This design was run with a modified .lib file in place of the original IHP SG13G2 PDK's. Gate delays, capacitances and power were changed (see the excerpt below), so these are not the results of the original IHP SG13G2. The PDK's .lef, .gds and wire RC files are unchanged.

## config.mk

```make
export PLATFORM = ihp-sg13g2
export DESIGN_NAME = spram_arbiter
export DESIGN_NICKNAME = d
export VERILOG_FILES = /design/src/rtl/spram_arb_pkg.sv /design/src/rtl/spram_byte_lane.sv /design/src/rtl/spram_arbiter.sv
export SDC_FILE = /design/constraint.sdc
export NUM_CORES = 1
export LEC_CHECK = 0
export BUFFER_PORTS_ARGS = -buffer_cell sg13g2_buf_4
export CAP_MARGIN = 20
export CELL_PAD_IN_SITES_DETAIL_PLACEMENT = 1
export CELL_PAD_IN_SITES_GLOBAL_PLACEMENT = 2
export CORE_MARGIN = 22
export CORE_UTILIZATION = 27
export CTS_BUF_LIST = sg13g2_buf_4
export DETAILED_ROUTE_END_ITERATION = 16
export LIB_FILES = /design/modified/sg13g2_stdcell_typ_1p20V_25C.lib
export PLACE_DENSITY = 0.9
export SYNTH_ARGS = -nofsm -noshare
export SYNTH_HDL_FRONTEND = slang
export SYNTH_SLANG_ARGS = --single-unit
```

## constraint.sdc

```tcl
create_clock -name clk -period 2.3 [get_ports clk]
set_input_delay 0.69 -clock clk [delete_from_list [all_inputs] [get_ports clk]]
set_output_delay 0.69 -clock clk [all_outputs]
set_load 0.02 [all_outputs]
```

## src/rtl/spram_arb_pkg.sv

```systemverilog
// Shared types and constants for the SPRAM video/CPU arbiter.
package spram_arb_pkg;

    typedef enum logic [1:0] {
        LAST_NONE = 2'd0,
        LAST_VID  = 2'd1,
        LAST_CPU  = 2'd2
    } last_e;

    localparam logic [3:0] MASK_LO = 4'b0011;
    localparam logic [3:0] MASK_HI = 4'b1100;

endpackage

```

## src/rtl/spram_byte_lane.sv

```systemverilog
// Byte-lane packing of CPU writes onto the 16-bit SPRAM word and lane selection on reads.
module spram_byte_lane
    import spram_arb_pkg::*;
(
    input  logic        byte_sel,
    input  logic [7:0]  wdata,
    output logic [3:0]  mask,
    output logic [15:0] din,
    input  logic        rd_sel,
    input  logic [15:0] dout,
    output logic [7:0]  rdata
);

    always_comb begin
        mask  = byte_sel ? MASK_HI : MASK_LO;
        din   = {wdata, wdata};
        rdata = rd_sel ? dout[15:8] : dout[7:0];
    end

endmodule

```

## src/rtl/spram_arbiter.sv

```systemverilog
// Single-port RAM arbiter between a video read port and a byte-wide CPU port.
// Define SPRAM_ARB_RR_EN for round-robin arbitration instead of video priority with streak guard.
module spram_arbiter
    import spram_arb_pkg::*;
#(
    parameter int unsigned VID_STREAK_MAX = 4
) (
    input  logic        clk,
    input  logic        reset,
    input  logic        vid_req,
    input  logic [13:0] vid_addr,
    output logic        vid_ack,
    output logic        vid_rvalid,
    output logic [15:0] vid_rdata,
    input  logic        cpu_req,
    input  logic        cpu_we,
    input  logic [14:0] cpu_addr,
    input  logic [7:0]  cpu_wdata,
    output logic        cpu_ack,
    output logic        cpu_rvalid,
    output logic [7:0]  cpu_rdata,
    output logic [13:0] ram_addr,
    output logic [15:0] ram_din,
    output logic [3:0]  ram_mask,
    output logic        ram_wren,
    output logic        ram_cs,
    input  logic [15:0] ram_dout
);

    last_e       last_q;
    logic        grant_vid;
    logic        grant_cpu;
    logic        rd_sel_q;
    logic [3:0]  lane_mask;
    logic [15:0] lane_din;

    spram_byte_lane u_byte_lane (
        .byte_sel (cpu_addr[0]),
        .wdata    (cpu_wdata),
        .mask     (lane_mask),
        .din      (lane_din),
        .rd_sel   (rd_sel_q),
        .dout     (ram_dout),
        .rdata    (cpu_rdata)
    );

    assign vid_rdata = ram_dout;

`ifdef SPRAM_ARB_RR_EN
    always_comb begin
        grant_vid = 1'b0;
        grant_cpu = 1'b0;
        if (vid_req && cpu_req) begin
            grant_cpu = (last_q == LAST_VID);
            grant_vid = !grant_cpu;
        end else begin
            grant_vid = vid_req;
            grant_cpu = cpu_req;
        end
    end
`else
    localparam logic [3:0] STREAK_MAX = 4'(VID_STREAK_MAX);

    logic [3:0] streak_q;

    always_comb begin
        grant_vid = 1'b0;
        grant_cpu = 1'b0;
        if (vid_req && cpu_req) begin
            grant_cpu = (streak_q == STREAK_MAX);
            grant_vid = !grant_cpu;
        end else begin
            grant_vid = vid_req;
            grant_cpu = cpu_req;
        end
    end

    // Counts video grants that made a waiting CPU wait; saturates at the limit.
    always_ff @(posedge clk or posedge reset) begin
        if (reset) begin
            streak_q <= 4'd0;
        end else if (!cpu_req || grant_cpu) begin
            streak_q <= 4'd0;
        end else if (grant_vid && streak_q != STREAK_MAX) begin
            streak_q <= streak_q + 4'd1;
        end
    end
`endif

    always_ff @(posedge clk or posedge reset) begin
        if (reset) begin
            last_q     <= LAST_NONE;
            vid_ack    <= 1'b0;
            cpu_ack    <= 1'b0;
            vid_rvalid <= 1'b0;
            cpu_rvalid <= 1'b0;
            rd_sel_q   <= 1'b0;
            ram_cs     <= 1'b0;
            ram_wren   <= 1'b0;
            ram_mask   <= 4'd0;
            ram_addr   <= 14'd0;
            ram_din    <= 16'd0;
        end else begin
            vid_ack    <= grant_vid;
            cpu_ack    <= grant_cpu;
            vid_rvalid <= vid_ack;
            cpu_rvalid <= cpu_ack && !ram_wren;
            // Lane of the command now executing; its data appears next cycle.
            rd_sel_q   <= (ram_mask == MASK_HI);
            if (grant_vid) begin
                last_q   <= LAST_VID;
                ram_cs   <= 1'b1;
                ram_wren <= 1'b0;
                ram_mask <= 4'd0;
                ram_addr <= vid_addr;
            end else if (grant_cpu) begin
                last_q   <= LAST_CPU;
                ram_cs   <= 1'b1;
                ram_wren <= cpu_we;
                ram_mask <= lane_mask;
                ram_addr <= cpu_addr[14:1];
                ram_din  <= lane_din;
            end else begin
                last_q   <= LAST_NONE;
                ram_cs   <= 1'b0;
                ram_wren <= 1'b0;
                ram_mask <= 4'd0;
            end
        end
    end

endmodule
```

## ihp-sg13g2_excerpts/config.mk

```make
# From ihp-sg13g2/config.mk (excerpt)
# A value set with ?= is a default, which the design's own settings replace.
export DONT_USE_CELLS += \
sg13g2_lgcp_1 \
sg13g2_sighold \
sg13g2_slgcp_1 \
sg13g2_dfrbp_2
export MIN_ROUTING_LAYER    ?= Metal2
export MAX_ROUTING_LAYER    ?= Metal5
```

## ihp-sg13g2_excerpts/tech.lef

```lef
# From ihp-sg13g2/lef/sg13g2_tech.lef (excerpt)
LAYER Metal2
  TYPE ROUTING ;
  DIRECTION VERTICAL ;
  PITCH 0.48 ;
  WIDTH 0.20 ;
END Metal2
LAYER Metal3
  TYPE ROUTING ;
  DIRECTION HORIZONTAL ;
  PITCH 0.42 ;
  WIDTH 0.20 ;
END Metal3
LAYER Metal4
  TYPE ROUTING ;
  DIRECTION VERTICAL ;
  PITCH 0.48 ;
  WIDTH 0.20 ;
END Metal4
LAYER Metal5
  TYPE ROUTING ;
  DIRECTION HORIZONTAL ;
  PITCH 0.42 ;
  WIDTH 0.20 ;
END Metal5
# From ihp-sg13g2/lef/sg13g2_stdcell.lef (excerpt)
SITE CoreSite
  CLASS CORE ;
  SIZE 0.48 BY 3.78 ;
END CoreSite
```

## ihp-sg13g2_excerpts/setRC.tcl

```tcl
# From ihp-sg13g2/setRC.tcl (excerpt)
# kohm/um and pF/um, for estimates until the routed wires are extracted.
set_layer_rc -layer Metal2 -resistance 2.53519E-03 -capacitance 1.69121E-04
set_layer_rc -layer Metal3 -resistance 1.54329E-03 -capacitance 1.82832E-04
set_layer_rc -layer Metal4 -resistance 6.31424E-04 -capacitance 1.66454E-04
set_layer_rc -layer Metal5 -resistance 6.84051E-04 -capacitance 8.57431E-05
set_wire_rc -signal -resistance 2.07259E-03 -capacitance 1.73072E-04
set_wire_rc -clock -resistance 2.48603E-03 -capacitance 1.44812E-04
```

## ihp-sg13g2_excerpts/modified/cells.lib

```liberty
/* modified .lib (not the original values) */
/* An excerpt, not the whole library; the values are the modified ones that the flow read. It holds,
   for a selection of cell families, the type with the most instances after synthesis of run 1. Some
   cells of the worst setup path after synthesis of run 1 are included. Delay tables are given for
   some arcs of that path, cut to the rows and columns near its slews and loads. Where several
   tables fit an arc's edges, the slowest sets its delay; tables that set no delay on this path are
   left out. The other tables are samples, cut to their first index points. Everything else is left
   out. */
/* /design/modified/sg13g2_stdcell_typ_1p20V_25C.lib (modified) */
library (sg13g2_stdcell_typ_1p20V_25C) {
  delay_model : table_lookup;
  capacitive_load_unit (1,pf);
  leakage_power_unit : "1pW";
  time_unit : "1ns";
  voltage_unit : "1V";
  input_threshold_pct_fall : 50;
  input_threshold_pct_rise : 50;
  nom_voltage : 1.2;
  output_threshold_pct_fall : 50;
  output_threshold_pct_rise : 50;
  slew_lower_threshold_pct_fall : 20;
  slew_lower_threshold_pct_rise : 20;
  slew_upper_threshold_pct_fall : 80;
  slew_upper_threshold_pct_rise : 80;
  power_lut_template (POWER_7x7ds1) {
    variable_1 : input_transition_time;
    variable_2 : total_output_net_capacitance;
  }
  lu_table_template (TIMING_DELAY_7x7ds1) {
    variable_1 : input_net_transition;
    variable_2 : total_output_net_capacitance;
  }
  power_lut_template (passive_POWER_7x1ds1) {
    variable_1 : input_transition_time;
  }
  cell (sg13g2_a21o_2) {
    area : 14.5152;
    pin (X) {
      direction : "output";
      function : "((A1*A2)+B1)";
      timing () {
        related_pin : "B1";
        timing_sense : positive_unate;
        timing_type : combinational;
        when : "(A1 * !A2)";
        cell_fall (TIMING_DELAY_7x7ds1) {
          index_1 ("0.0186, 0.0966");
          index_2 ("0.001, 0.0468");
          values ( \
            "0.14815, 0.247022", \
            "0.191924, 0.29122" \
          );
        }
      }
    }
    pin (A1) {
      direction : "input";
      capacitance : 0.00353645;
    }
    pin (A2) {
      direction : "input";
      capacitance : 0.0035287;
    }
    pin (B1) {
      direction : "input";
      capacitance : 0.00335321;
    }
  }
  cell (sg13g2_a221oi_1) {
    area : 14.5152;
    cell_leakage_power : 86.8208;
    pin (Y) {
      direction : "output";
      function : "!((A1*A2)+(B1*B2)+C1)";
      timing () {
        related_pin : "A2";
        timing_sense : negative_unate;
        timing_type : combinational;
        when : "(A1 * B1 * !B2 * !C1)";
        cell_rise (TIMING_DELAY_7x7ds1) {
          index_1 ("0.0186, 0.0966, 0.174");
          index_2 ("0.001, 0.0234");
          values ( \
            "0.151835, 0.407397", \
            "0.190577, 0.447748", \
            "0.216896, 0.477724" \
          );
        }
      }
    }
    pin (A1) {
      direction : "input";
      capacitance : 0.00361919;
    }
    pin (A2) {
      direction : "input";
      capacitance : 0.00366301;
    }
    pin (B1) {
      direction : "input";
      capacitance : 0.00356793;
    }
    pin (B2) {
      direction : "input";
      capacitance : 0.00368512;
    }
    pin (C1) {
      direction : "input";
      capacitance : 0.0034842;
    }
  }
  cell (sg13g2_and2_1) {
    area : 9.072;
    cell_leakage_power : 101.831;
    pin (X) {
      direction : "output";
      function : "(A*B)";
    }
    pin (A) {
      direction : "input";
      capacitance : 0.00239001;
    }
    pin (B) {
      direction : "input";
      capacitance : 0.00238395;
    }
  }
  cell (sg13g2_and2_2) {
    area : 10.8864;
    pin (X) {
      direction : "output";
      function : "(A*B)";
      timing () {
        related_pin : "B";
        timing_sense : positive_unate;
        timing_type : combinational;
        cell_fall (TIMING_DELAY_7x7ds1) {
          index_1 ("0.0186, 0.0966");
          index_2 ("0.001, 0.0468, 0.078");
          values ( \
            "0.0856715, 0.160047, 0.200914", \
            "0.131268, 0.206641, 0.24755" \
          );
        }
      }
    }
    pin (A) {
      direction : "input";
      capacitance : 0.00238632;
    }
    pin (B) {
      direction : "input";
      capacitance : 0.00240003;
    }
  }
  cell (sg13g2_buf_1) {
    area : 7.2576;
    cell_leakage_power : 63.9839;
    pin (X) {
      direction : "output";
      function : "A";
      internal_power () {
        related_pin : "A";
        rise_power (POWER_7x7ds1) {
          index_1 ("0.0186, 0.0966, 0.174");
          index_2 ("0.001, 0.0234");
          values ( \
            "0.00634301, 0.00679811", \
            "0.00604179, 0.00641481", \
            "0.00608395, 0.0063576" \
          );
        }
      }
    }
    pin (A) {
      direction : "input";
      capacitance : 0.00212759;
    }
  }
  cell (sg13g2_buf_16) {
    area : 45.36;
    pin (X) {
      direction : "output";
      function : "A";
      timing () {
        related_pin : "A";
        timing_sense : positive_unate;
        timing_type : combinational;
        cell_fall (TIMING_DELAY_7x7ds1) {
          index_1 ("0.0186, 0.0966");
          index_2 ("0.001, 0.3744");
          values ( \
            "0.0858471, 0.176202", \
            "0.136214, 0.228328" \
          );
        }
      }
    }
    pin (A) {
      direction : "input";
      capacitance : 0.0160269;
    }
  }
  cell (sg13g2_dfrbpq_1) {
    area : 48.9888;
    cell_leakage_power : 321.625;
    pin (Q) {
      direction : "output";
      function : "IQ";
      timing () {
        related_pin : "CLK";
        timing_sense : non_unate;
        timing_type : rising_edge;
        cell_rise (TIMING_DELAY_7x7ds1) {
          index_1 ("0.0186, 0.0966, 0.174");
          index_2 ("0.001, 0.0234, 0.039");
          values ( \
            "0.196953, 0.279161, 0.333739", \
            "0.244293, 0.327225, 0.381949", \
            "0.276636, 0.359415, 0.414125" \
          );
        }
      }
    }
    pin (CLK) {
      direction : "input";
      capacitance : 0.00357289;
      internal_power () {
        rise_power (passive_POWER_7x1ds1) {
          index_1 ("0.0186, 0.0966");
          values ( \
            "0.0125934, 0.012153" \
          );
        }
      }
    }
    pin (D) {
      direction : "input";
      capacitance : 0.00183131;
    }
    pin (RESET_B) {
      direction : "input";
      capacitance : 0.00656179;
    }
    ff (IQ,IQN) {
      clear : "RESET_B'";
      clocked_on : "CLK";
      next_state : "D";
    }
  }
  cell (sg13g2_inv_1) {
    area : 5.4432;
    cell_leakage_power : 45.9923;
    pin (Y) {
      direction : "output";
      function : "!(A)";
      timing () {
        related_pin : "A";
        timing_sense : negative_unate;
        timing_type : combinational;
        cell_fall (TIMING_DELAY_7x7ds1) {
          index_1 ("0.0186, 0.0966, 0.174");
          index_2 ("0.001, 0.0234");
          values ( \
            "0.0202815, 0.0735912", \
            "0.0404779, 0.120207", \
            "0.0514149, 0.154933" \
          );
        }
      }
    }
    pin (A) {
      direction : "input";
      capacitance : 0.00326889;
    }
  }
  cell (sg13g2_mux2_1) {
    area : 18.144;
    cell_leakage_power : 169.974;
    pin (X) {
      direction : "output";
      function : "(!S*A0)+(S*A1)";
      timing () {
        related_pin : "A0";
        timing_sense : positive_unate;
        timing_type : combinational;
        cell_rise (TIMING_DELAY_7x7ds1) {
          index_1 ("0.0186, 0.0966, 0.174");
          index_2 ("0.001, 0.0234, 0.039");
          values ( \
            "0.0723191, 0.136964, 0.177597", \
            "0.104828, 0.169777, 0.210499", \
            "0.12695, 0.192716, 0.233569" \
          );
        }
      }
      internal_power () {
        related_pin : "S";
        rise_power (POWER_7x7ds1) {
          index_1 ("0.0186, 0.0966, 0.174");
          index_2 ("0.001, 0.0234, 0.039");
          values ( \
            "0.00998445, 0.0104031, 0.0104334", \
            "0.00988397, 0.0102814, 0.0103456", \
            "0.00984965, 0.0101692, 0.010237" \
          );
        }
      }
    }
    pin (A0) {
      direction : "input";
      capacitance : 0.00294738;
    }
    pin (A1) {
      direction : "input";
      capacitance : 0.00305769;
    }
    pin (S) {
      direction : "input";
      capacitance : 0.00535333;
    }
  }
  cell (sg13g2_nand2b_1) {
    area : 9.072;
    cell_leakage_power : 104.181;
    pin (Y) {
      direction : "output";
      function : "!(!A_N*B)";
      timing () {
        related_pin : "A_N";
        timing_sense : positive_unate;
        timing_type : combinational;
        cell_rise (TIMING_DELAY_7x7ds1) {
          index_1 ("0.0186, 0.0966, 0.174");
          index_2 ("0.001, 0.0234, 0.039");
          values ( \
            "0.0635497, 0.143427, 0.196522", \
            "0.104238, 0.184812, 0.238135", \
            "0.1299, 0.21121, 0.26445" \
          );
        }
      }
    }
    pin (A_N) {
      direction : "input";
      capacitance : 0.00260093;
    }
    pin (B) {
      direction : "input";
      capacitance : 0.00350943;
    }
  }
  cell (sg13g2_nor2_1) {
    area : 7.2576;
    cell_leakage_power : 44.7787;
    pin (Y) {
      direction : "output";
      function : "!(A+B)";
      timing () {
        related_pin : "A";
        timing_sense : negative_unate;
        timing_type : combinational;
        cell_rise (TIMING_DELAY_7x7ds1) {
          index_1 ("0.0186, 0.0966, 0.174");
          index_2 ("0.001, 0.0234");
          values ( \
            "0.0478206, 0.197125", \
            "0.0747961, 0.232606", \
            "0.0894535, 0.263563" \
          );
        }
      }
    }
    pin (A) {
      direction : "input";
      capacitance : 0.00319271;
    }
    pin (B) {
      direction : "input";
      capacitance : 0.00306501;
    }
  }
  cell (sg13g2_o21ai_1) {
    area : 9.072;
    cell_leakage_power : 59.5208;
    pin (Y) {
      direction : "output";
      function : "!((A1+A2)*B1)";
      timing () {
        related_pin : "A1";
        timing_sense : negative_unate;
        timing_type : combinational;
        cell_rise (TIMING_DELAY_7x7ds1) {
          index_1 ("0.0186, 0.0966");
          index_2 ("0.001, 0.0234, 0.039");
          values ( \
            "0.051468, 0.172193, 0.254858", \
            "0.0734182, 0.197145, 0.280027" \
          );
        }
      }
    }
    pin (A1) {
      direction : "input";
      capacitance : 0.00333783;
    }
    pin (A2) {
      direction : "input";
      capacitance : 0.00330719;
    }
    pin (B1) {
      direction : "input";
      capacitance : 0.00317753;
    }
  }
  cell (sg13g2_xnor2_1) {
    area : 14.5152;
    cell_leakage_power : 134.389;
    pin (Y) {
      direction : "output";
      function : "!(A^B)";
      timing () {
        related_pin : "A";
        timing_sense : non_unate;
        timing_type : combinational;
        cell_rise (TIMING_DELAY_7x7ds1) {
          index_1 ("0.0186, 0.0966, 0.174");
          index_2 ("0.001, 0.0234, 0.039");
          values ( \
            "0.0402531, 0.137947, 0.204497", \
            "0.060634, 0.161751, 0.22857", \
            "0.0732949, 0.182312, 0.249708" \
          );
        }
      }
    }
    pin (A) {
      direction : "input";
      capacitance : 0.0069148;
    }
    pin (B) {
      direction : "input";
      capacitance : 0.00625862;
    }
  }
}
```

# results with the modified .lib
Yosys cells after proc, flatten, opt, wreduce, memory -nomap -nowiden
Index checks and enable logic that the tools add are counted.
- input bits: 58
- register bits after elaboration: 45
- bitwise logic cells: 1
- eq/ne operators: 3
- reductions and logical operators: 10
- add/subtract/negate cells: 1
- multiplexer cells: 14
- operators with widths (kind ; count):
    two-way mux 14 bit ; 2
    two-way mux 4 bit ; 5
    two-way mux 8 bit ; 1
    two-way mux 1 bit ; 6
    adder 4 x 1 -> 4 bit, second input constant ; 1
    == test 4 x 3 -> 1 bit, second input constant ; 1
    == test 4 bit, second input constant ; 1
    != test 4 x 3 -> 1 bit, second input constant ; 1
    nonzero test 2 bit ; 2
    logical AND 1 bit ; 3
    zero test 1 bit ; 3
    AND reduction 2 bit ; 1
    logical OR 1 bit ; 1
    inverter 1 bit ; 1

Depth between registers and ports, before layout
Gate-level depths: netlist of run 1.
- depth after elaboration: 6
- depth in mapped cells: 6
- gate-level depth less buffers: 4

By module
A second synthesis of run 1 with hierarchy kept.
- cell total of the unflattened synthesis: 214
- area total of the unflattened synthesis: 3953.6 um^2
- modules (own cells, without submodules) (module ; times used ; area an instance (um^2) ; cells an instance):
    spram_arbiter ; 1 ; 3619.7 ; 185
    spram_byte_lane ; 1 ; 333.8 ; 29

Least setup slack after synthesis of run 1
OpenSTA, ideal clock, no wires.
- path kind: input-to-reg
- from: in vid_req
- to: reg ram_addr[0]
- path slack: 665 ps
- library setup time: 192 ps
- data arrival time: 1444 ps
- buffers on the path: 2
- required time: 2108 ps
- cell stages on the path: 6
- path through: inv_1 -> a21o_2 -> and2_2 -> buf_16 -> buf_16 -> a221oi_1
- word-level cells in the longest chain between the ends: 3
- elaborated cells between the ends (all ways): 5
- classes of those cells: mux (3); reduce/logical (2)
- RTL lines (element ; line ; source):
    from (decl) ; spram_arbiter.sv:10 ; input logic vid_req,
    logical AND 1 bit ; spram_arbiter.sv:69 ; if (vid_req && cpu_req) begin
    two-way mux 1 bit ; spram_arbiter.sv:69 ;
    two-way mux 14 bit / nonzero test 2 bit (equally long branches) ; n/a ;
    to (signal assigned) ; spram_arbiter.sv:115 ; ram_addr <= vid_addr;
    to (signal assigned) ; spram_arbiter.sv:121 ; ram_addr <= cpu_addr[14:1];
    to (decl) ; spram_arbiter.sv:22 ; output logic [13:0] ram_addr,
Parallel ways exist; a longest one is shown, timed or not.
A chain may end at the register's enable or synchronous reset.

Worst setup path after layout of run 1
- from: reg rd_sel_q
- to: out cpu_rdata[3]
- word-level cells in the longest chain between the ends: 1
- RTL lines (element ; line ; source):
    from (decl) ; spram_arbiter.sv:33 ; logic rd_sel_q;
    from (signal assigned) ; spram_arbiter.sv:109 ; rd_sel_q <= (ram_mask == MASK_HI);
    two-way mux 8 bit ; spram_byte_lane.sv:17 ; rdata = rd_sel ? dout[15:8] : dout[7:0];
    to (decl) ; spram_arbiter.sv:21 ; output logic [7:0] cpu_rdata,
Every way passes these cells.

Use of the excerpt's cells after synthesis of run 1
- cells by type (cell type ; count ; area (um^2)):
    dfrbpq_1 ; 35 ; 1714.6
    buf_1 ; 30 ; 217.7
    inv_1 ; 18 ; 98.0
    nor2_1 ; 17 ; 123.4
    mux2_1 ; 16 ; 290.3
    nand2b_1 ; 15 ; 136.1
    a221oi_1 ; 14 ; 203.2
    o21ai_1 ; 14 ; 127.0
    buf_16 ; 3 ; 136.1
    and2_1 ; 2 ; 18.1
    a21o_2 ; 1 ; 14.5
    xnor2_1 ; 1 ; 14.5
    and2_2 ; 1 ; 10.9
    types not in the excerpt (8) ; 15 ; 145.2
    total ; 182 ; 3249.6

Cell delays on the worst setup path before layout of run 1
OpenSTA, ideal clock, no wires.
- path kind: input-to-reg
- input arrival: 0.6900 ns
- arc by arc (cell type ; arc ; edges ; input transition (ns) ; load (pF) ; cell delay (ns)):
    inv_1 ; A to Y ; rise to fall ; 0.0000 ; 0.0100 ; 0.0344
    a21o_2 ; B1 to X ; fall to fall ; 0.0337 ; 0.0167 ; 0.1906
    and2_2 ; B to X ; fall to fall ; 0.0654 ; 0.0158 ; 0.1372
    buf_16 ; A to X ; fall to fall ; 0.0467 ; 0.0531 ; 0.1167
    buf_16 ; A to X ; fall to fall ; 0.0364 ; 0.0394 ; 0.1067
    a221oi_1 ; A2 to Y ; fall to rise ; 0.0325 ; 0.0018 ; 0.1681
- data arrival time: 1.4437 ns
- required time: 2.1082 ns
- path slack: 0.6645 ns

# results with the modified .lib
==> results of run 1 <==
==> flip-flops by register name, summed over array words and instances, names as in the netlist, 2 cells and up <==
name      flops
ram_din       8
ram_addr     14
ram_mask      2
streak_q      4
==> placed cells by master, fill, tap and decap left out <==
cell	Yosys	layout
sg13g2_a21o_2	1	1
sg13g2_nand2b_1	15	15
sg13g2_buf_4	0	135
sg13g2_nand2_1	2	2
sg13g2_xnor2_1	1	1
sg13g2_mux2_1	16	16
sg13g2_nor3_2	1	1
sg13g2_nor3_1	3	3
sg13g2_buf_2	2	1
sg13g2_and2_1	2	2
sg13g2_a221oi_1	14	14
sg13g2_nor2b_1	3	3
sg13g2_o21ai_1	14	14
sg13g2_a21oi_1	2	2
sg13g2_xor2_1	1	1
sg13g2_dfrbpq_1	35	35
sg13g2_nor2_1	17	17
sg13g2_nand3_1	1	1
sg13g2_buf_1	30	17
sg13g2_and2_2	1	1
sg13g2_inv_1	18	18
==> critical path, delay by kind of cell (launching register included) <==
kind | cells | cell delay [ns]
buffers and inverters | 1 | 0.12
DFF | 1 | 0.44
muxes | 1 | 0.22
==> power by group <==
part,switching [W],internal (W)
Clock,0.000167,0.000245
Combinational,0.000147,0.000202
Sequential,0.0000257,0.000989
Total,0.000340,0.00144
==> per-layer routing <==
layer   vias to the layer above  routed length, um
Metal4                        0                 29
Metal1                      849                  -
Metal5                        -                  0
Metal2                      689               5040
Metal3                        8               4460
==> worst paths after layout <==
kind,endpoint,slack [ns],startpoint
max,cpu_rdata[3],0.52,rd_sel_q
min,vid_rvalid,0.30,vid_ack
max reg2reg,ram_din[9],0.59,streak_q[0]
min reg2reg,vid_rvalid,0.30,vid_ack
max in group asynchronous,ram_addr[12],1.01,reset
min in group asynchronous,streak_q[0],0.76,reset
==> cell type report <==
type / count / area share
clock buffers: 14 / 0.0409
inverters: 18 / 0.0197
multi-input cells: 94 / 0.214
flip-flops and latches: 35 / 0.345
repair buffers: 139 / 0.380
==> cell families after synthesis <==
group / Yosys count
buf+inv: 53
simple gates: 45
flops: 35
mux: 16
xor+xnor: 2
compound gates: 31
==> through the flow <==
stage	power [W]	cells	worst slack (ns)
2_1_floorplan	0.00119	182	0.506
3_3_place_gp	0.00138	286	0.354
3_5_place_dp	0.00138	286	0.331
4_1_cts	0.00179	300	0.505
5_1_grt	0.00184	300	0.449
6_report	0.00178	300	0.520
==> parameters.txt, run 1 <==
Parameter                              Value

Flow run
  Max-cap violations    0

Logic synthesis
  Top cells by area in the synthesized netlist    sg13g2_dfrbpq_1 53%, sg13g2_mux2_1 8.9%, sg13g2_buf_1 6.7%, sg13g2_a221oi_1 6.3%, sg13g2_buf_16 4.2%
  Leading area contributor after synthesis    sg13g2_dfrbpq_1
  Top cells by instance count after synthesis    35 x sg13g2_dfrbpq_1, 30 x sg13g2_buf_1, 18 x sg13g2_inv_1
  Combined area of all synthesized cells    0.00325 mm2
  Share of synthesized cell area in and, or, nand and nor gates    0.118
  Xor and xnor fraction of the mapped netlist area    0.00893
  Synthesis-stage register bit count    35
  Average cell area after synthesis    17.9 um2
  Post-synthesis sequential area ratio    0.528
  Fraction of the mapped netlist area in compound gates    0.112
  Cells after Synth    182
  Multiplexer fraction of the synthesized cell area    0.0893
  Nets in the synthesized netlist    240
  Most frequent cell after synthesis    sg13g2_dfrbpq_1
  Count of unique library cells instantiated by Yosys    21
  Dominant combinational cell family by area after synthesis    buffers and inverters
  Post-synth top flop    sg13g2_dfrbpq_1
  Portion of synthesized cell area occupied by the leading cell type    0.528
  Yosys synthesis warning count    1

Finish
  Area taken by flip-flops and latches    0.00171 mm2
  Filler cell count    796
  Total number of nets in the final design    355
  Combined area of the multi-input logic cells    0.00107 mm2
  Area of all placed cells without fillers    0.00497 mm2
  Syn-to-layout area delta    52.9%
  Finished Core Util    0.429
  Fraction of layout cells with a size suffix above 1    0.463
  Antenna Cells    0

GRT
  Metal2 usage    0.137
  Grt Metal4 use    0
  Total congestion overflow    0
  Global-route track usage on Metal3    0.0901
  Number of global-route vias before repair    1,721
  Maximum number of pins on one net before global-route repair    9
  Aggregate global-route resource usage    0.0555
  Busiest layer in global routing    Metal2
  Wire length of the first global-routing pass    14,000 um
  Antenna violations before repair    0

Floorplan
  Starting density of the core    0.281
  Rows    28
  I/O pin total    122
  Die Footprint    0.0236 mm2
  Die Y-Extent    154 um
  Die outline width    154 um
  Taps Inserted    0
  CORE AREA    0.0116 mm2

Detailed routing
  Total via count in the routed design    1,546
  1st-pass router iterations    4
  Antenna-violating nets left    0
  Routed WL per cell    31.7 um
  Aggregate routed wire length    9520 um
  Number of remaining DRC errors    0
  Number of DRC markers in iteration 0    95
  Average via count per standard cell    5.15

Run status
  Run status    finished, final reports clean

Power and ir drop
  Power density over the cells    357 mW/mm2
  LEAKAGE    223 nW
  Maximum vdd drop    0.00389 V

CTS
  Clock tree from TritonCTS    built
  Root Buffer    sg13g2_buf_4
  H-tree depth    3
  Buffers from clock root to sink, at most    2
  # clock sinks    35
  CTS Buf Count    9
  Latest clock arrival within the worst-skew pair    0.32 ns
  Clock edge transition at the registers on the reported setup and hold paths    0.06 ns
  Postcts setup bufs    0
  Post-cts gate resize count    0
  Post-CTS Hold Buffers    0

STA
  Sum of negative setup slack    0 ns
  Setup Skew    0.00630 ns
  Setup repair after global routing missed its margin    false
  Min Hold Slack    0.297 ns
  Final worst-path cycle share    0.774
  Transition time at the pin with the least slew margin    0.392 ns
  Final number of hold-violating endpoints    0
  Final setup violation count    0
  Fmax    0.562 GHz
  Number of max-fanout violations in the final report    0
  Final critical-path required period    1.78 ns
  Final count of pins violating max slew    0
  Max transition margin    0.844

Worst setup path
  Data required, critical path    1.61 ns
  Crit Path Class    flop to output pin
  Startpoint Class    flop
  Worst reg2reg path depth    6
  Crit path cell chain    mux2_1 > buf_4
  Biggest fanout along the worst timing path    8
  Critical-path cell with the highest stage delay    sg13g2_dfrbpq_1
  Critical Path Max Stage Delay    0.44 ns
  Critical Path AT    1.09 ns
  Capturing element type of the critical path    output pin

Placement
  Post-Place Cell Area    0.00477 mm2
  Estimated wirelength of the detail-placed design    8330 um
  Final estimated routing congestion in global placement    0.629
  Number of buffers added on ports    121

Min path
  Cells on Worst Hold Path    0
  Path category of the worst min-delay check    flop to flop
Note: power is estimated with default switching activity, not from simulation.
==> run 2: changes to the inputs <==
--- a/config.mk
+++ b/config.mk
@@ -10,11 +10,11 @@
 export CELL_PAD_IN_SITES_DETAIL_PLACEMENT = 1
 export CELL_PAD_IN_SITES_GLOBAL_PLACEMENT = 2
 export CORE_MARGIN = 22
-export CORE_UTILIZATION = 27
+export CORE_UTILIZATION = 25
 export CTS_BUF_LIST = sg13g2_buf_4
 export DETAILED_ROUTE_END_ITERATION = 16
 export LIB_FILES = /design/modified/sg13g2_stdcell_typ_1p20V_25C.lib
-export PLACE_DENSITY = 0.9
+export PLACE_DENSITY = 0.88
 export SYNTH_ARGS = -nofsm -noshare
 export SYNTH_HDL_FRONTEND = slang
 export SYNTH_SLANG_ARGS = --single-unit
==> constraint.sdc (replaced) <==
create_clock -name clk -period 1.6 [get_ports clk]
set_input_delay 0.48 -clock clk [delete_from_list [all_inputs] [get_ports clk]]
set_output_delay 0.48 -clock clk [all_outputs]
set_load 0.02 [all_outputs]
# results with the modified .lib
==> run 2 against run 1 <==
Via count increased by 2.1%; power increased by 45%; cell area increased by 2.0%; die area increased by 5.7%.
==> parameters.txt, run 2 (same netlist as run 1, synthesis figures left out) <==
Parameter                              Value

STA
  Transition time at the pin with the least slew margin    0.275 ns
  Setup Skew    0.00772 ns
  Final critical-path required period    1.48 ns
  Final count of pins violating max slew    0
  Min Hold Slack    0.283 ns
  Final worst-path cycle share    0.923
  Fmax    0.677 GHz
  Number of max-fanout violations in the final report    0
  Final setup violation count    0
  Setup repair after global routing missed its margin    false
  Final number of hold-violating endpoints    0
  Sum of negative setup slack    0 ns
  Max transition margin    0.890

Min path
  Path category of the worst min-delay check    flop to flop
  Source of the worst hold timing path    vid_ack

Finish
  Combined area of the multi-input logic cells    0.00107 mm2
  Fraction of layout cells with a size suffix above 1    0.493
  Syn-to-layout area delta    55.9%
  Total number of nets in the final design    359
  Antenna Cells    0
  Leading cell types in the layout, fill and taps excluded    136 x sg13g2_buf_4, 33 x sg13g2_dfrbpq_1, 18 x sg13g2_inv_1, 17 x sg13g2_nor2_1, 16 x sg13g2_mux2_1
  Largest register FFs    14
  Biggest registers after layout    ram_addr (14), ram_din (8), streak_q (4)
  Area taken by flip-flops and latches    0.00172 mm2
  Largest register by flop count    ram_addr
  Most common cell after layout, fill and taps aside    sg13g2_buf_4
  Filler cell count    851

Power and ir drop
  Power density over the cells    507 mW/mm2
  LEAKAGE    251 nW
  Maximum vdd drop    0.00434 V

Worst setup path
  Family of cells with the greatest summed delay on the critical path    simple AND/OR/NAND/NOR gates
  Critical Path AT    1.64 ns
  Number of buffer and inverter stages on the critical path    2
  Worst reg-to-reg setup slack    0.12 ns
  Data required, critical path    1.76 ns
  Biggest fanout along the worst timing path    8
  Capturing element type of the critical path    flop
  Origin of the worst setup path    streak_q[1]
  Critical-path cell with the highest stage delay    sg13g2_dfrbpq_2
  Crit Path Class    flop to flop
  Crit path cell chain    nor3_2 > a21o_2 > and2_2 > buf_4 > buf_1 > nor2b_1
  Startpoint Class    flop
  Critical Path Max Stage Delay    0.29 ns
  Reg-to-reg startpoint    streak_q[1]

CTS
  Postcts setup bufs    0
  Post-CTS Hold Buffers    0
  Post-cts gate resize count    0
  H-tree depth    3
  CTS Buf Count    9
  Buffers from clock root to sink, at most    2
  Clock tree from TritonCTS    built
  # clock sinks    35
  Latest clock arrival within the worst-skew pair    0.32 ns
  Root Buffer    sg13g2_buf_4
  Clock edge transition at the registers on the reported setup and hold paths    0.06 ns

Floorplan
  Die outline width    158 um
  Rows    29
  CORE AREA    0.0125 mm2
  Die Footprint    0.0250 mm2
  Starting density of the core    0.261
  Taps Inserted    0
  I/O pin total    122
  Die Y-Extent    158 um

Detailed routing
  Routed WL per cell    31.3 um
  Antenna-violating nets left    0
  1st-pass router iterations    4
  Total via count in the routed design    1,579
  Number of remaining DRC errors    0
  Number of DRC markers in iteration 0    81
  Aggregate routed wire length    9520 um
  Average via count per standard cell    5.19

Placement
  Number of buffers added on ports    121
  Final estimated routing congestion in global placement    0.553
  Estimated wirelength of the detail-placed design    8330 um

Flow run
  Max-cap violations    0

GRT
  Wire length of the first global-routing pass    13,700 um
  Total congestion overflow    0
  Antenna violations before repair    0
  Number of global-route vias before repair    1,766
  Aggregate global-route resource usage    0.0516
  Maximum number of pins on one net before global-route repair    9

Run status
  Run status    finished, final reports clean
run 2: where the power goes:
| part | switching [W] | internal (W) | total [W] |
|---|---|---|---|
| Sequential | 0.0000360 | 0.00142 | 0.00146 |
| Clock | 0.000243 | 0.000352 | 0.000595 |
| Combinational | 0.000212 | 0.000300 | 0.000513 |
run 2: cell type report:
cell class	instances	share of cell area
clock buffers	14	0.0401
inverters	18	0.0193
multi-input cells	94	0.210
flip-flops and latches	35	0.339
repair buffers	143	0.391
run 2: per-layer routing:
metal / wire [um] / vias to the layer above / GRT usage
Metal5: 0 / - / 0
Metal2: 4790 / 717 / 0.124
Metal4: 42 / 0 / 0
Metal1: - / 858 / -
Metal3: 4690 / 4 / 0.0867
run 2: worst paths after layout:
| kind | cells after the start | endpoint |
|---|---|---|
| worst max-delay path | 6 | ram_mask[1] |
| worst max register to register | 6 | ram_mask[1] |
| max in group asynchronous | 4 | ram_addr[2] |
| worst min register to register | 0 | vid_rvalid |
| worst min-delay path | 0 | vid_rvalid |
| min in group asynchronous | 3 | ram_addr[9] |
run 2: stage by stage:
| step | power [W] | area, um2 | std cells | util | setup slack (ns) |
|---|---|---|---|---|---|
| 4_1_cts | 0.00259 | 5060 | 304 | 0.406 | 0.00388 |
| 6_report | 0.00257 | 5070 | 304 | 0.406 | 0.122 |
| 5_1_grt | 0.00266 | 5070 | 304 | 0.406 | 0.0347 |
| 3_5_place_dp | 0.00200 | 4860 | 290 | 0.390 | -0.0457 |
| 2_1_floorplan | 0.00171 | 3250 | 182 | - | 0.0157 |
| 3_3_place_gp | 0.00199 | 4860 | 290 | 0.390 | 0.0386 |
run 2: worst register-to-register path, stage by stage (launching register included):
cell             delay, ns
sg13g2_dfrbpq_2       0.29
sg13g2_nor3_2         0.17
sg13g2_a21o_2         0.20
sg13g2_and2_2         0.19
sg13g2_buf_4          0.22
sg13g2_buf_1          0.13
sg13g2_nor2b_1        0.12
==> run 3: changes to the inputs <==
--- a/config.mk
+++ b/config.mk
@@ -5,16 +5,16 @@
 export SDC_FILE = /design/constraint.sdc
 export NUM_CORES = 1
 export LEC_CHECK = 0
-export BUFFER_PORTS_ARGS = -buffer_cell sg13g2_buf_4
 export CAP_MARGIN = 20
 export CELL_PAD_IN_SITES_DETAIL_PLACEMENT = 1
 export CELL_PAD_IN_SITES_GLOBAL_PLACEMENT = 2
 export CORE_MARGIN = 22
-export CORE_UTILIZATION = 25
+export CORE_UTILIZATION = 34
 export CTS_BUF_LIST = sg13g2_buf_4
 export DETAILED_ROUTE_END_ITERATION = 16
+export DONT_BUFFER_PORTS = 1
 export LIB_FILES = /design/modified/sg13g2_stdcell_typ_1p20V_25C.lib
-export PLACE_DENSITY = 0.88
+export PLACE_DENSITY = 0.9
 export SYNTH_ARGS = -nofsm -noshare
 export SYNTH_HDL_FRONTEND = slang
 export SYNTH_SLANG_ARGS = --single-unit
# results with the modified .lib
==> run 3 against run 2 <==
Sequential power grew 5%; count of clock-buffer cells in the layout is the same; combinational power shrank 70%; largest cell class is now flip-flops and latches.
==> parameters.txt, run 3 (same netlist as run 1, synthesis figures left out) <==
Parameter                              Value

Run status
  Run status    finished, final reports clean

STA
  Transition time at the pin with the least slew margin    0.363 ns
  Setup Skew    0.00506 ns
  Final number of hold-violating endpoints    0
  Final critical-path required period    1.48 ns
  Final worst-path cycle share    0.926
  Final setup violation count    0
  Sum of negative setup slack    0 ns
  Setup repair after global routing missed its margin    false
  Final count of pins violating max slew    0
  Final setup slack of the worst path    0.119 ns
  Number of max-fanout violations in the final report    0
  Max transition margin    0.855
  Min Hold Slack    0.227 ns
  Fmax    0.675 GHz

Finish
  Largest register FFs    14
  Total number of nets in the final design    234
  Syn-to-layout area delta    -0.391%
  Antenna Cells    0
  Fraction of layout cells with a size suffix above 1    0.112
  Biggest registers after layout    ram_addr (14), ram_din (8), streak_q (4)
  Most common cell after layout, fill and taps aside    sg13g2_dfrbpq_1
  Leading cell types in the layout, fill and taps excluded    35 x sg13g2_dfrbpq_1, 18 x sg13g2_inv_1, 17 x sg13g2_nor2_1, 16 x sg13g2_mux2_1
  Largest register by flop count    ram_addr

Detailed routing
  Number of remaining DRC errors    0
  Total via count in the routed design    1,197
  Aggregate routed wire length    7320 um
  1st-pass router iterations    4
  Antenna-violating nets left    0
  Number of DRC markers in iteration 0    45
  Average via count per standard cell    6.69
  Routed WL per cell    40.9 um

CTS
  Root Buffer    sg13g2_buf_4
  Post-cts gate resize count    0
  CTS Buf Count    9
  H-tree depth    3
  Clock tree from TritonCTS    built
  Buffers from clock root to sink, at most    2
  Latest clock arrival within the worst-skew pair    0.31 ns
  Clock edge transition at the registers on the reported setup and hold paths    0.06 ns
  # clock sinks    35

Worst setup path
  Crit Path Class    flop to flop
  Worst reg-to-reg setup slack    0.12 ns
  Startpoint Class    flop
  Data required, critical path    1.76 ns
  Crit path cell chain    nor3_2 > a21o_2 > and2_2 > buf_8 > buf_4 > mux2_1
  Capturing element type of the critical path    flop
  Biggest fanout along the worst timing path    8
  Critical Path Max Stage Delay    0.28 ns
  Critical-path cell with the highest stage delay    sg13g2_dfrbpq_1
  Critical Path AT    1.65 ns

Floorplan
  I/O pin total    122
  Starting density of the core    0.353
  Taps Inserted    0
  Rows    25
  Die outline width    142 um
  Die Y-Extent    142 um
  Die Footprint    0.0201 mm2
  CORE AREA    0.00921 mm2

GRT
  Aggregate global-route resource usage    0.0491
  Maximum number of pins on one net before global-route repair    31
  Number of global-route vias before repair    1,265
  Wire length of the first global-routing pass    10,300 um
  Antenna violations before repair    0
  Total congestion overflow    0

Placement
  Estimated wirelength of the detail-placed design    6200 um
  Number of buffers added on ports    0
  Post-place setup slack    0.00569 ns
  Final estimated routing congestion in global placement    0.581

Flow run
  Max-cap violations    0

Power and ir drop
  Switching part of the total    0.181
  LEAKAGE    191 nW
  Net switching power of the design    0.000409 W
  Power density over the cells    700 mW/mm2
  Maximum vdd drop    0.00493 V
  Internal power component    0.00186 W
  Clock group share of total power    0.258
  Total Power Consumption    0.00227 W
  Gate power share    0.067
  Sequential share of power    0.675

Min path
  Path category of the worst min-delay check    primary input to flop
run 3: changes by cell type in the layout (fill, tap and decap cells not counted), sizes merged:
cell / previous run / this run
buf: 157 / 32
run 3: critical path, delay by kind of cell (launching register included):
family | cells | cell delay (ns)
muxes | 1 | 0.16
and+or+nand+nor | 2 | 0.36
AOI/OAI and AO/OA | 1 | 0.23
buffers and inverters | 2 | 0.30
DFF | 1 | 0.28
run 3: power by group through the flow:
| stage | Combinational (W) | Sequential [W] | Clock (W) |
|---|---|---|---|
| after detailed placement | 0.000153 | 0.00156 | 0 |
| final | 0.000152 | 0.00153 | 0.000584 |
| after floorplan | 0.000198 | 0.00151 | 0 |
| after global routing | 0.000165 | 0.00154 | 0.000632 |
| after global placement | 0.000148 | 0.00155 | 0 |
| after CTS | 0.000153 | 0.00153 | 0.000597 |
run 3: repair_timing:
item,4_1_cts,5_1_grt
setup endpoints to repair,0,2
hold buffers,0,0
setup buffers,0,2
run 3: stage by stage:
stage	utilization	std cells	instance area [um2]
after global routing	0.352	179	3240
after detailed placement	0.328	163	3020
after CTS	0.350	177	3220
after floorplan	-	182	3250
after global placement	0.328	163	3020
final	0.352	179	3240
run 3: per-layer routing:
metal   track usage  routed length, um  up-vias
Metal2        0.120               3750      582
Metal3       0.0803               3510       13
Metal4      0.00118                 59        0
Metal1            -                  -      602
Metal5            0                  0        -
run 3: path summary, 6_finish.rpt:
kind | end | startpoint | depth (start not counted)
worst max-delay path | ram_din[12] | streak_q[3] | 6
worst min-delay path | ram_mask[1] | cpu_addr[0] | 1
worst max register to register | ram_din[12] | streak_q[3] | 6
worst min register to register | vid_rvalid | vid_ack | 0
max in group asynchronous | cpu_rvalid | reset | 2
min in group asynchronous | ram_din[11] | reset | 1
run 3: layout make-up:
type                       instances  area [um2]
fill                             643        5970
sequential                        35        1710
timing repair buffer              18         156
multi-input combinational         94        1070
inverter                          18        98.0
clock buffer                      14         203
